### src/rtl/alu_operand_stage_if.sv
// Decode-to-ALU handshake bundle for alu_operand_stage.
// master = decode/ALU environment side, slave = the operand stage.
interface alu_operand_stage_if #(
    parameter int XLEN           = 32,
    parameter int MICROCODE_BITS = 9
);
    logic                      in_valid;
    logic                      in_ready;
    logic [MICROCODE_BITS-1:0] in_microcode;
    logic [XLEN-1:0]           in_rs1_data;
    logic [XLEN-1:0]           in_rs2_data;
    logic [XLEN-1:0]           in_imm;
    logic [XLEN-1:0]           in_pc;
    logic                      in_sel_a;
    logic                      in_sel_b;
    logic [4:0]                in_rs1_idx;
    logic [4:0]                in_rs2_idx;
    logic                      out_valid;
    logic                      out_ready;
    logic [MICROCODE_BITS-1:0] out_microcode;
    logic [XLEN-1:0]           out_a;
    logic [XLEN-1:0]           out_b;

    modport master (
        output in_valid, in_microcode, in_rs1_data, in_rs2_data, in_imm, in_pc,
        output in_sel_a, in_sel_b, in_rs1_idx, in_rs2_idx, out_ready,
        input  in_ready, out_valid, out_microcode, out_a, out_b
    );

    modport slave (
        input  in_valid, in_microcode, in_rs1_data, in_rs2_data, in_imm, in_pc,
        input  in_sel_a, in_sel_b, in_rs1_idx, in_rs2_idx, out_ready,
        output in_ready, out_valid, out_microcode, out_a, out_b
    );
endinterface

### src/rtl/alu_operand_stage.sv
// ALU operand select with a registered 2-entry skid buffer (MAIN drives out_*, SKID absorbs back-pressure).
// Define ALU_OPERAND_FORWARD_EN to add write-back forwarding into captured and held operands.
//
// state   | meaning
// --------+----------------------------------------------
// S_EMPTY | no entry held, out_valid=0
// S_ONE   | MAIN holds the oldest entry, SKID free
// S_FULL  | MAIN oldest, SKID next, in_ready=0
module alu_operand_stage #(
    parameter int XLEN           = 32,
    parameter int MICROCODE_BITS = 9
) (
    input  logic            clk,
    input  logic            reset_n,
    input  logic            flush,
`ifdef ALU_OPERAND_FORWARD_EN
    input  logic            wb_valid,
    input  logic [4:0]      wb_idx,
    input  logic [XLEN-1:0] wb_data,
`endif
    alu_operand_stage_if.slave bus
);

    typedef enum logic [1:0] {
        S_EMPTY = 2'd0,
        S_ONE   = 2'd1,
        S_FULL  = 2'd2
    } state_t;

    typedef struct packed {
        logic [MICROCODE_BITS-1:0] mc;
        logic [XLEN-1:0]           a;
        logic [XLEN-1:0]           b;
`ifdef ALU_OPERAND_FORWARD_EN
        logic [4:0]                rs1_idx;
        logic [4:0]                rs2_idx;
        logic                      sel_a;
        logic                      sel_b;
`endif
    } entry_t;

    state_t state_q, state_d;
    entry_t main_q, main_d;
    entry_t skid_q, skid_d;
    entry_t cap;
    entry_t main_held;
    entry_t skid_held;
    logic   accept;
    logic   consume;

`ifdef ALU_OPERAND_FORWARD_EN
    // Same rule serves capture-time bypass and in-place patching of held entries.
    function automatic entry_t fwd_patch(input entry_t e, input logic v,
                                         input logic [4:0] idx, input logic [XLEN-1:0] d);
        entry_t r;
        r = e;
        if (v && (idx != 5'd0)) begin
            if (!e.sel_a && (e.rs1_idx == idx)) r.a = d;
            if (!e.sel_b && (e.rs2_idx == idx)) r.b = d;
        end
        return r;
    endfunction
`else
    logic unused_fwd_idx;
    assign unused_fwd_idx = ^{bus.in_rs1_idx, bus.in_rs2_idx};
`endif

    assign bus.in_ready      = (state_q != S_FULL);
    assign bus.out_valid     = (state_q != S_EMPTY);
    assign bus.out_microcode = main_q.mc;
    assign bus.out_a         = main_q.a;
    assign bus.out_b         = main_q.b;

    assign accept  = bus.in_valid & bus.in_ready;
    assign consume = bus.out_valid & bus.out_ready;

    always_comb begin
        cap    = '0;
        cap.mc = bus.in_microcode;
        cap.a  = bus.in_sel_a ? bus.in_pc  : bus.in_rs1_data;
        cap.b  = bus.in_sel_b ? bus.in_imm : bus.in_rs2_data;
`ifdef ALU_OPERAND_FORWARD_EN
        cap.rs1_idx = bus.in_rs1_idx;
        cap.rs2_idx = bus.in_rs2_idx;
        cap.sel_a   = bus.in_sel_a;
        cap.sel_b   = bus.in_sel_b;
        cap         = fwd_patch(cap, wb_valid, wb_idx, wb_data);
        main_held   = fwd_patch(main_q, wb_valid, wb_idx, wb_data);
        skid_held   = fwd_patch(skid_q, wb_valid, wb_idx, wb_data);
`else
        main_held   = main_q;
        skid_held   = skid_q;
`endif
    end

    always_comb begin
        state_d = state_q;
        main_d  = main_held;
        skid_d  = skid_held;
        case (state_q)
            S_EMPTY: begin
                if (accept) begin
                    state_d = S_ONE;
                    main_d  = cap;
                end
            end
            S_ONE: begin
                if (accept && !consume) begin
                    state_d = S_FULL;
                    skid_d  = cap;
                end else if (consume && !accept) begin
                    state_d = S_EMPTY;
                end else if (accept && consume) begin
                    main_d  = cap;
                end
            end
            S_FULL: begin
                if (consume) begin
                    state_d = S_ONE;
                    main_d  = skid_held;
                end
            end
            default: state_d = S_EMPTY;
        endcase
        // Data registers may keep stale contents; only occupancy is cleared.
        if (flush) state_d = S_EMPTY;
    end

    always_ff @(posedge clk or negedge reset_n) begin
        if (!reset_n) begin
            state_q <= S_EMPTY;
            main_q  <= '0;
            skid_q  <= '0;
        end else begin
            state_q <= state_d;
            main_q  <= main_d;
            skid_q  <= skid_d;
        end
    end

endmodule

### src/flat_wrapper.sv
// flat-port wrapper written by rule: the top's interface ports become plain ports
module alu_operand_stage_flat 
#(
    parameter int XLEN           = 32,
    parameter int MICROCODE_BITS = 9
)
  (clk, reset_n, flush, bus_in_valid, bus_in_microcode, bus_in_rs1_data, bus_in_rs2_data, bus_in_imm, bus_in_pc, bus_in_sel_a, bus_in_sel_b, bus_in_rs1_idx, bus_in_rs2_idx, bus_out_ready, bus_in_ready, bus_out_valid, bus_out_microcode, bus_out_a, bus_out_b);
  alu_operand_stage_if #(.XLEN(XLEN), .MICROCODE_BITS(MICROCODE_BITS)) bus_i ();
  input  logic clk;
  input  logic reset_n;
  input  logic flush;
  input wire logic [$bits(bus_i.in_valid)-1:0] bus_in_valid;
  input wire logic [$bits(bus_i.in_microcode)-1:0] bus_in_microcode;
  input wire logic [$bits(bus_i.in_rs1_data)-1:0] bus_in_rs1_data;
  input wire logic [$bits(bus_i.in_rs2_data)-1:0] bus_in_rs2_data;
  input wire logic [$bits(bus_i.in_imm)-1:0] bus_in_imm;
  input wire logic [$bits(bus_i.in_pc)-1:0] bus_in_pc;
  input wire logic [$bits(bus_i.in_sel_a)-1:0] bus_in_sel_a;
  input wire logic [$bits(bus_i.in_sel_b)-1:0] bus_in_sel_b;
  input wire logic [$bits(bus_i.in_rs1_idx)-1:0] bus_in_rs1_idx;
  input wire logic [$bits(bus_i.in_rs2_idx)-1:0] bus_in_rs2_idx;
  input wire logic [$bits(bus_i.out_ready)-1:0] bus_out_ready;
  output wire logic [$bits(bus_i.in_ready)-1:0] bus_in_ready;
  output wire logic [$bits(bus_i.out_valid)-1:0] bus_out_valid;
  output wire logic [$bits(bus_i.out_microcode)-1:0] bus_out_microcode;
  output wire logic [$bits(bus_i.out_a)-1:0] bus_out_a;
  output wire logic [$bits(bus_i.out_b)-1:0] bus_out_b;
  assign bus_i.in_valid = bus_in_valid;
  assign bus_i.in_microcode = bus_in_microcode;
  assign bus_i.in_rs1_data = bus_in_rs1_data;
  assign bus_i.in_rs2_data = bus_in_rs2_data;
  assign bus_i.in_imm = bus_in_imm;
  assign bus_i.in_pc = bus_in_pc;
  assign bus_i.in_sel_a = bus_in_sel_a;
  assign bus_i.in_sel_b = bus_in_sel_b;
  assign bus_i.in_rs1_idx = bus_in_rs1_idx;
  assign bus_i.in_rs2_idx = bus_in_rs2_idx;
  assign bus_i.out_ready = bus_out_ready;
  assign bus_in_ready = bus_i.in_ready;
  assign bus_out_valid = bus_i.out_valid;
  assign bus_out_microcode = bus_i.out_microcode;
  assign bus_out_a = bus_i.out_a;
  assign bus_out_b = bus_i.out_b;
  alu_operand_stage #(.XLEN(XLEN), .MICROCODE_BITS(MICROCODE_BITS)) u_core (.clk(clk), .reset_n(reset_n), .flush(flush), .bus(bus_i));
endmodule
### config.mk
export PLATFORM = asap7
export DESIGN_NAME = alu_operand_stage_flat
export DESIGN_NICKNAME = d
export VERILOG_FILES = /design/src/rtl/alu_operand_stage_if.sv /design/src/rtl/alu_operand_stage.sv /design/src/flat_wrapper.sv
export SDC_FILE = /design/constraint.sdc
export NUM_CORES = 1
export LEC_CHECK = 0
export BUFFER_PORTS_ARGS = -buffer_cell BUFx2_ASAP7_75t_R
export CORE_MARGIN = 2.5
export CORE_UTILIZATION = 50
export CORNER = TC
export CTS_CLUSTER_DIAMETER = 25
export DETAILED_ROUTE_END_ITERATION = 6
export PLACE_DENSITY_LB_ADDON = 0.15
export REMOVE_ABC_BUFFERS = 1
export SETUP_SLACK_MARGIN = 30.0
export SYNTH_ARGS = -nofsm -noshare
export SYNTH_HDL_FRONTEND = slang
export SYNTH_SLANG_ARGS = --single-unit
### constraint.sdc
# times in ps, capacitances in fF
create_clock -name clk -period 220 [get_ports clk]
set_input_delay 22 -clock clk [delete_from_list [all_inputs] [get_ports clk]]
set_output_delay 22 -clock clk [all_outputs]
set_load 1 [all_outputs]
==> results.json, run 1 <==
{
  "status": "complete, but fails checks",
  "violations": "setup timing",
  "hold_class": "primary input to flip-flop",
  "synth_area_per_cell_um2": 0.129,
  "crit_chain": "BUFx3 > OA211x2 > AO21x2 > BUFx6f > NOR2x1 > AO21x2",
  "io_pins": 229,
  "maxCapViolCount": 0,
  "grt_pass1_vias": 9904,
  "crit_path_max_fanout": 22,
  "drive_above_1_share": 0.554,
  "hpwlAfterDp_mm": 2.21,
  "clkSinkCount": 148,
  "period_share": 1.20,
  "final_common_cell": "BUFx2",
  "die_w_um": 20.7,
  "first_pass_iters": 4,
  "grt_pass1_wl_mm": 5.17,
  "setup_slack_ps": -45.0,
  "critPathSlowestCell": "DFFASRHQNx1",
  "clk_pin_slew_worst_paths_ps": 15,
  "p_leak_nw": 147,
  "ys.warnings.count": 1,
  "finalMaxSlewViolations": 0,
  "cts_tree": "built",
  "fin_worst_skew_ps": 5.66,
  "drc": 0,
  "critPathLaunchType": "flip-flop",
  "hold_slack_ps": 3.76,
  "wl_m4_um": 493,
  "portBuffers": 218,
  "synthCells": 950,
  "ys_seq_area_frac": 0.457,
  "critical_path_class": "flip-flop to flip-flop",
  "synth.top_cell.area_share": 0.457,
  "crit_arrival_ps": 329,
  "hold_violations": 0,
  "fin_nets": 1788,
  "first_iter_violations": 228,
  "numCtsBuffers": 17,
  "coreArea_um2": 240,
  "m3_wirelength_mm": 1.62,
  "slew_headroom": 0.598,
  "ctsRootBufferMaster": "BUFx4",
  "start_util": 0.511,
  "setup_viol": 148,
  "pwr_density_cell_nw_per_um2": 15400,
  "h-tree-depth": 4,
  "vias": 10900,
  "die_y_um": 20.7,
  "drt-m2-wl_mm": 1.17,
  "fillCellCount": 1191,
  "track_usage": 0.0928,
  "gp_congestion": 0.528,
  "finish.utilization": 0.759,
  "grt.overflow.total": 0,
  "viasPerCell": 6.22,
  "die-area_um2": 427,
  "period_needed_ps": 265,
  "area.growth.synth_to_final_pct": 48.5,
  "cts.path.max_buffers": 2,
  "cp_data_required_time_ps": 284,
  "wl_mm": 3.46,
  "wl_per_cell_um": 1.97,
  "cp_common_cell": "AO21x2",
  "critical_path.max_stage_delay_ps": 64,
  "final_cell_mix": "BUFx2 (349), BUFx3 (191), INVx1 (149)",
  "ys_ff_latch": 148,
  "rsz0062_at_grt": "true",
  "synth.distinct_cells": 20,
  "rows": 57,
  "fmax_mhz": 3770,
  "worst_pin_slew_ps": 129,
  "netlist_top_cells_area": "DFFASRHQNx1 (46%), OA21x2 (11%), AO21x1 (5.8%)",
  "yosysTopAreaCell": "DFFASRHQNx1",
  "grt_max_degree": 44,
  "syn_area_um2": 123,
  "ant_nets": 0,
  "clk-insertion-delay-late_ps": 85,
  "peakVddDrop_mv": 7.08,
  "antenna_cells": 0,
  "cp-end-kind": "flip-flop"
}
flip-flops by register name, indices dropped and copies added, names as in the netlist:
register	count
u_core.bus.out_a	32
u_core.bus.out_b	32
u_core.bus.out_microcode	9
u_core.skid_held	73
u_core.state_q	2
synth_stat cells (all sizes together):
library cell,count
AND2,67
AND3,9
AO21,149
AOI21,1
AOI211,1
BUF,68
DFFASRHQN,148
INV,152
NAND2,77
NOR2,73
OA21,137
OA211,1
OR3,65
OR4,1
TIEHI,1
worst max-delay path: cells and delay by family (launching register included):
kind,cells,cell delay [ps]
flip-flops,1,64
AND/OR/NAND/NOR,1,15
buffers and inverters,2,59
AO/OA/AOI/OAI,3,98
logic make-up (layout without fill, tap and decap cells):
logic type | Yosys count | in the layout | synth area share
buf+inv | 220 | 768 | 0.103
other cells | 1 | 148 | 0.000356
compound gates | 289 | 290 | 0.231
flops | 148 | 148 | 0.457
simple gates | 292 | 292 | 0.208
metrics by stage:
stage | power [mW] | TNS (ps) | cells | area [um^2] | worst slack, ps
after floorplan | 1.61 | -78605 | 1029 | 123 | -668
after global placement | 1.82 | -4185 | 1410 | 148 | -40.7
after detailed placement | 1.83 | -4568 | 1410 | 148 | -44.5
after CTS | 2.75 | -4970 | 1721 | 178 | -40.2
after global routing | 2.89 | -6258 | 1760 | 182 | -49.9
final | 2.80 | -5351 | 1760 | 182 | -45.0
power by group:
group / switching (mW) / internal (mW)
Clock: 0.326 / 0.397
Combinational: 0.407 / 0.623
Sequential: 0.118 / 0.933
Total: 0.851 / 1.95
what timing repair did:
action,CTS,global route
gates resized for setup,116,21
endpoints found under the hold margin,123,6
endpoints found under the setup margin,223,223
pin swaps,2,5
gates cloned,12,0
setup buffers,70,32
hold buffers,198,7
path summary, 6_finish.rpt:
| path | startpoint | end | slack (ps) | depth (start not counted) |
|---|---|---|---|---|
| hold / removal | bus_in_rs1_data[29] | u_core.skid_held[61]$_DFFE_PN0P_ | 4 | 4 |
| setup / recovery | u_core.state_q[1]$_DFFE_PN0P_ | u_core.bus.out_a[29]$_DFFE_PN0P_ | -45 | 6 |
| hold reg to reg | u_core.skid_held[64]$_DFFE_PN0P_ | u_core.skid_held[64]$_DFFE_PN0P_ | 70 | 2 |
| min in group asynchronous | reset_n | u_core.bus.out_a[21]$_DFFE_PN0P_ | 10 | 5 |
| max in group asynchronous | reset_n | u_core.skid_held[2]$_DFFE_PN0P_ | 146 | 5 |
| setup reg to reg | u_core.state_q[1]$_DFFE_PN0P_ | u_core.bus.out_a[29]$_DFFE_PN0P_ | -45 | 6 |
metal layers:
layer,vias up,part of all wire,GRT usage
M7,-,0,0
M6,0,0.0023,0.00196
M5,4,0.050,0.0333
M4,130,0.14,0.0431
M3,789,0.47,0.181
M2,5798,0.34,0.197
M1,4228,-,-
layout make-up:
type | count | area, um^2 | area share
inverter | 152 | 6.72 | 0.0369
timing repair buffer | 585 | 49.4 | 0.271
tap | 114 | 3.32 | 0.0182
tie | 148 | 6.47 | 0.0355
multi-input combinational | 582 | 55.3 | 0.303
sequential | 148 | 56.1 | 0.308
clock inverter | 10 | 0.889 | 0.00488
clock buffer | 21 | 4.02 | 0.0221
Power figures use the tool's default switching activity.
==> inputs of run 2 (changes only) <==
--- a/config.mk
+++ b/config.mk
@@ -7,12 +7,11 @@
 export LEC_CHECK = 0
 export BUFFER_PORTS_ARGS = -buffer_cell BUFx2_ASAP7_75t_R
 export CORE_MARGIN = 2.5
-export CORE_UTILIZATION = 50
+export CORE_UTILIZATION = 40
 export CORNER = TC
 export CTS_CLUSTER_DIAMETER = 25
 export DETAILED_ROUTE_END_ITERATION = 6
 export PLACE_DENSITY_LB_ADDON = 0.15
-export REMOVE_ABC_BUFFERS = 1
 export SETUP_SLACK_MARGIN = 30.0
 export SYNTH_ARGS = -nofsm -noshare
 export SYNTH_HDL_FRONTEND = slang
==> results.json, run 2 (synthesized netlist as in run 1, its figures left out) <==
{
  "critPathLaunch": "u_core.state_q[0]$_DFFE_PN0P_",
  "peakVddDrop_mv": 5.26,
  "critical_path_class": "flip-flop to flip-flop",
  "min_path_cells": 5,
  "sw_frac_of_total": 0.306,
  "switchingPower_mw": 0.885,
  "grt_pass1_vias": 10300,
  "slew_headroom": 0.602,
  "maxCapViolCount": 0,
  "p_comb_frac": 0.381,
  "cp-end-kind": "flip-flop",
  "violations": "setup timing",
  "clk-insertion-delay-late_ps": 87,
  "status": "complete, but fails checks",
  "final_common_cell": "BUFx2",
  "crit_path_max_fanout": 9,
  "wl_mm": 3.58,
  "hold_class": "primary input to flip-flop",
  "ant_nets": 0,
  "final_cell_mix": "BUFx2 (375), BUFx3 (202), INVx1 (149)",
  "period_share": 1.25,
  "hold_violations": 0,
  "rsz0062_at_grt": "true",
  "placed_area_um2": 152,
  "rr_startpoint": "u_core.state_q[0]$_DFFE_PN0P_",
  "setup_viol": 148,
  "p_leak_nw": 160,
  "die_y_um": 22.5,
  "grt.overflow.total": 0,
  "cts_tree": "built",
  "clk_pin_slew_worst_paths_ps": 20,
  "fin_worst_skew_ps": 6.51,
  "pwr_density_cell_nw_per_um2": 15100,
  "cp_data_required_time_ps": 285,
  "top_layer_used": "M5",
  "portBuffers": 218,
  "start_util": 0.407,
  "fillCellCount": 1679,
  "critPathLaunchType": "flip-flop",
  "critical_path.max_stage_delay_ps": 61,
  "first_iter_violations": 109,
  "rows": 64,
  "numCtsBuffers": 17,
  "vias": 11000,
  "drive_above_1_share": 0.596,
  "dpl_worst_slack_ps": -29.2,
  "final-seq-area_um2": 56.1,
  "period_needed_ps": 275,
  "clkSinkCount": 148,
  "hpwlAfterDp_mm": 2.38,
  "critPathSlowestCell": "DFFASRHQNx1",
  "io_pins": 229,
  "ctsRootBufferMaster": "BUFx4",
  "cp_common_cell": "BUFx6f",
  "track_usage": 0.0834,
  "p_int_mw": 2.01,
  "crit_chain": "BUFx3 > BUFx6f > OR4x1 > BUFx6f > BUFx12f > NAND2x2 > OA21x2",
  "die-area_um2": 507,
  "finalMaxSlewViolations": 0,
  "wl_m4_um": 364,
  "crit_arrival_ps": 340,
  "h-tree-depth": 4,
  "area.growth.synth_to_final_pct": 56.3,
  "multi_input_area_um2": 58.0,
  "wl_per_cell_um": 1.96,
  "final_area_um2": 192,
  "r2r_cells": 7,
  "drc": 0,
  "drt-m2-wl_mm": 1.30,
  "cts.path.max_buffers": 2,
  "setup_slack_ps": -55.1,
  "fmax_mhz": 3640,
  "antenna_cells": 0,
  "grt_pass1_wl_mm": 5.42,
  "grt_max_degree": 36,
  "viasPerCell": 6.02,
  "fin_nets": 1841,
  "gp_congestion": 0.528,
  "coreArea_um2": 301,
  "p_seq_frac": 0.370,
  "worst_hold_startpoint": "bus_in_pc[14]",
  "power.share.clock": 0.249,
  "m3_wirelength_mm": 1.72,
  "largest_register_ffs": 73,
  "die_w_um": 22.5,
  "worst_pin_slew_ps": 127,
  "first_pass_iters": 4
}
## run 2: changes by cell type in the layout (fill, tap and decap cells not counted), sizes merged
cell / before / now
AO21: 150 / 149
BUF: 606 / 661
## run 2: final timing paths
kind,end,slack (ps)
hold / removal,u_core.skid_held[46]$_DFFE_PN0P_,10
setup / recovery,u_core.skid_held[30]$_DFFE_PN0P_,-55
min in group asynchronous,u_core.bus.out_b[19]$_DFFE_PN0P_,20
max in group asynchronous,u_core.bus.out_a[12]$_DFFE_PN0P_,136
setup reg to reg,u_core.skid_held[30]$_DFFE_PN0P_,-55
hold reg to reg,u_core.skid_held[31]$_DFFE_PN0P_,69
## run 2: final cells by class
class / instances / share of cell area
Clock buffer: 22 / 0.0208
Inverter: 152 / 0.0352
Tie cell: 148 / 0.0337
Timing Repair Buffer: 639 / 0.291
Sequential cell: 148 / 0.292
Tap cell: 128 / 0.0195
Multi-Input combinational cell: 581 / 0.302
Clock inverter: 10 / 0.00464
## run 2: what timing repair did
item	CTS	global route
setup buffers	77	36
pin swaps	2	7
hold buffers	229	1
resized for setup	150	32
cloned	10	5
hold endpoints to repair	193	8
setup endpoints to repair	223	223
## run 2: worst max-delay path: cells and delay by family (launching register included)
kind	cells	cell delay, ps
DFF	1	61
AOI/OAI and AO/OA	1	22
and+or+nand+nor	2	60
buffers and inverters	4	103
## run 2: per-layer routing
layer,vias up,track usage
M3,608,0.168
M2,5922,0.173
M1,4333,-
M4,142,0.0360
M6,0,0
M7,-,0
M5,0,0.0309
## run 2: through the flow
step	cells	total power [mW]	utilization	setup TNS (ps)	hold slack, ps
after global placement	1438	1.86	0.503	-3013	38.5
after CTS	1786	2.84	0.618	-7170	0.0629
after global routing	1828	2.99	0.637	-8522	6.33
after floorplan	1097	1.66	-	-1804	0.837
after detailed placement	1438	1.87	0.503	-3276	38.7
final	1828	2.89	0.637	-7449	9.65
## run 2: power groups by stage
stage | sequential [mW] | combinational, mW | clock [mW]
finish | 1.07 | 1.10 | 0.720
global route | 1.08 | 1.16 | 0.755
global placement | 1.09 | 0.778 | 0
detailed placement | 1.09 | 0.785 | 0
floorplan | 1.07 | 0.585 | 0
CTS | 1.06 | 1.04 | 0.734
==> inputs of run 3 (changes only) <==
--- a/config.mk
+++ b/config.mk
@@ -7,9 +7,10 @@
 export LEC_CHECK = 0
 export BUFFER_PORTS_ARGS = -buffer_cell BUFx2_ASAP7_75t_R
 export CORE_MARGIN = 2.5
-export CORE_UTILIZATION = 40
+export CORE_UTILIZATION = 50
 export CORNER = TC
 export CTS_CLUSTER_DIAMETER = 25
+export CTS_CLUSTER_SIZE = 14
 export DETAILED_ROUTE_END_ITERATION = 6
 export PLACE_DENSITY_LB_ADDON = 0.15
 export SETUP_SLACK_MARGIN = 30.0
==> constraint.sdc (replaced) <==
# times in ps, capacitances in fF
create_clock -name clk -period 220 [get_ports clk]
set_input_delay 22 -clock clk [delete_from_list [all_inputs] [get_ports clk]]
set_output_delay 22 -clock clk [all_outputs]
set_load 10 [all_outputs]
==> results.json, run 3 (synthesized netlist as in run 1, its figures left out) <==
{
  "clk-insertion-delay-late_ps": 85,
  "first_pass_iters": 3,
  "drc": 0,
  "setup_slack_ps": -48.7,
  "period_needed_ps": 269,
  "peakVddDrop_mv": 7.57,
  "track_usage": 0.0986,
  "fillCellCount": 1018,
  "critPathSlowestCell": "DFFASRHQNx1",
  "viasPerCell": 6.37,
  "slew_headroom": 0.610,
  "critPathTopFamily": "buffers and inverters",
  "grt_max_degree": 46,
  "r2r_slack_ps": -49,
  "r2r-end": "u_core.skid_held[61]$_DFFE_PN0P_",
  "first_iter_violations": 179,
  "finish.utilization": 0.822,
  "cp-end-kind": "flip-flop",
  "ant_nets": 0,
  "worst_pin_slew_ps": 125,
  "grt_pass1_vias": 10500,
  "critical_path.max_stage_delay_ps": 59,
  "die-area_um2": 427,
  "cts.path.max_buffers": 2,
  "cts_tree": "built",
  "rsz0062_at_grt": "true",
  "status": "complete, but fails checks",
  "vias": 11300,
  "die_y_um": 20.7,
  "worst_hold_startpoint": "bus_in_pc[5]",
  "rr_startpoint": "u_core.state_q[1]$_DFFE_PN0P_",
  "area.growth.synth_to_final_pct": 60.8,
  "grt.overflow.total": 0,
  "drive_above_1_share": 0.616,
  "min_path_cells": 4,
  "hold_class": "primary input to flip-flop",
  "wl_per_cell_um": 2.10,
  "antenna_cells": 0,
  "period_share": 1.22,
  "final_common_cell": "BUFx2",
  "violations": "setup timing",
  "largest_register_ffs": 73,
  "critPathLaunchType": "flip-flop",
  "fin_worst_skew_ps": 5.26,
  "clkSinkCount": 148,
  "cp_data_required_time_ps": 286,
  "fin_nets": 1805,
  "worst-path-buf-inv": 5,
  "hold_end": "u_core.skid_held[37]$_DFFE_PN0P_",
  "grt_pass1_wl_mm": 5.49,
  "io_pins": 229,
  "numCtsBuffers": 17,
  "hpwlAfterDp_mm": 2.19,
  "dpl_worst_slack_ps": -29.6,
  "p_leak_nw": 173,
  "maxCapViolCount": 0,
  "ctsRootBufferMaster": "BUFx4",
  "p_total_mw": 3.25,
  "start_util": 0.511,
  "rows": 57,
  "pwr_density_cell_nw_per_um2": 16500,
  "gp_congestion": 0.528,
  "crit_chain": "BUFx3 > INVx3 > OR4x2 > BUFx3 > BUFx6f > BUFx12f > NAND2x2 > OA21x2",
  "crit_arrival_ps": 335,
  "finalMaxSlewViolations": 0,
  "critPathLaunch": "u_core.state_q[1]$_DFFE_PN0P_",
  "setup_viol": 149,
  "final_cell_mix": "BUFx2 (363), INVx1 (148), DFFASRHQNx1 (148), TIEHIx1 (148), OA21x2 (137)",
  "die_w_um": 20.7,
  "fmax_mhz": 3720,
  "hold_violations": 0,
  "crit_path_max_fanout": 8,
  "clk_pin_slew_worst_paths_ps": 15,
  "wl_mm": 3.73,
  "r2r_cells": 8,
  "portBuffers": 218,
  "cp_common_cell": "BUFx3",
  "coreArea_um2": 240,
  "critical_path_class": "flip-flop to flip-flop",
  "h-tree-depth": 4
}
## run 3: layout make-up
class,instances,area [um^2],area share
timing repair buffer,603,59.3,0.300
clock inverter,10,0.919,0.00465
tie,148,6.47,0.0328
inverter,152,6.78,0.0343
sequential,148,56.1,0.284
clock buffer,22,3.86,0.0196
multi-input combinational,581,60.6,0.307
tap,114,3.32,0.0168
## run 3: what timing repair did
item,CTS,global route
pin swaps,3,20
hold buffers,214,3
endpoints found under the setup margin,223,223
hold endpoints to repair,129,2
setup buffers,86,23
cloned,16,4
gates resized for setup,334,68
## run 3: tightest hold or removal path, stage by stage
cell,delay (ps)
BUFx2,15
AND2x2,19
AO21x1,21
OA21x2,24
## run 3: worst max path at each step
stage                                             endpoint  slack (ps)  cells after the start
after floorplan            u_core.bus.out_a[0]$_DFFE_PN0P_         -16                      6
after global routing      u_core.skid_held[13]$_DFFE_PN0P_         -54                      8
final                     u_core.skid_held[61]$_DFFE_PN0P_         -49                      8
after detailed placement  u_core.bus.out_a[24]$_DFFE_PN0P_         -30                      5
after CTS                                    bus_out_valid         -43                      5
after global placement    u_core.bus.out_b[26]$_DFFE_PN0P_         -26                      5
## run 3: per-layer routing
layer  share of wire  routed length (um)  GRT usage
M3              0.51                1900      0.206
M7                 0                   0          0
M5             0.055                 206     0.0368
M2              0.30                1130      0.197
M6                 0                   0          0
M4              0.13                 494     0.0410
## run 3: where the power goes
part           total (mW)  leakage (nW)  internal (mW)  switching, mW
Clock               0.707          6.71          0.377          0.330
Sequential           1.09          26.7          0.933          0.152
Combinational        1.46           140          0.762          0.695
Total                3.25           173           2.07           1.18
## run 3: through the flow
stage / cells / hold WS (ps) / TNS [ps] / area, um^2
2_1_floorplan: 1097 / 0.837 / -1804 / 131
3_3_place_gp: 1400 / 39.4 / -3053 / 149
3_5_place_dp: 1400 / 39.2 / -3470 / 149
4_1_cts: 1748 / 0.468 / -5418 / 191
5_1_grt: 1778 / 0.117 / -7098 / 197
6_report: 1778 / 2.93 / -6200 / 197
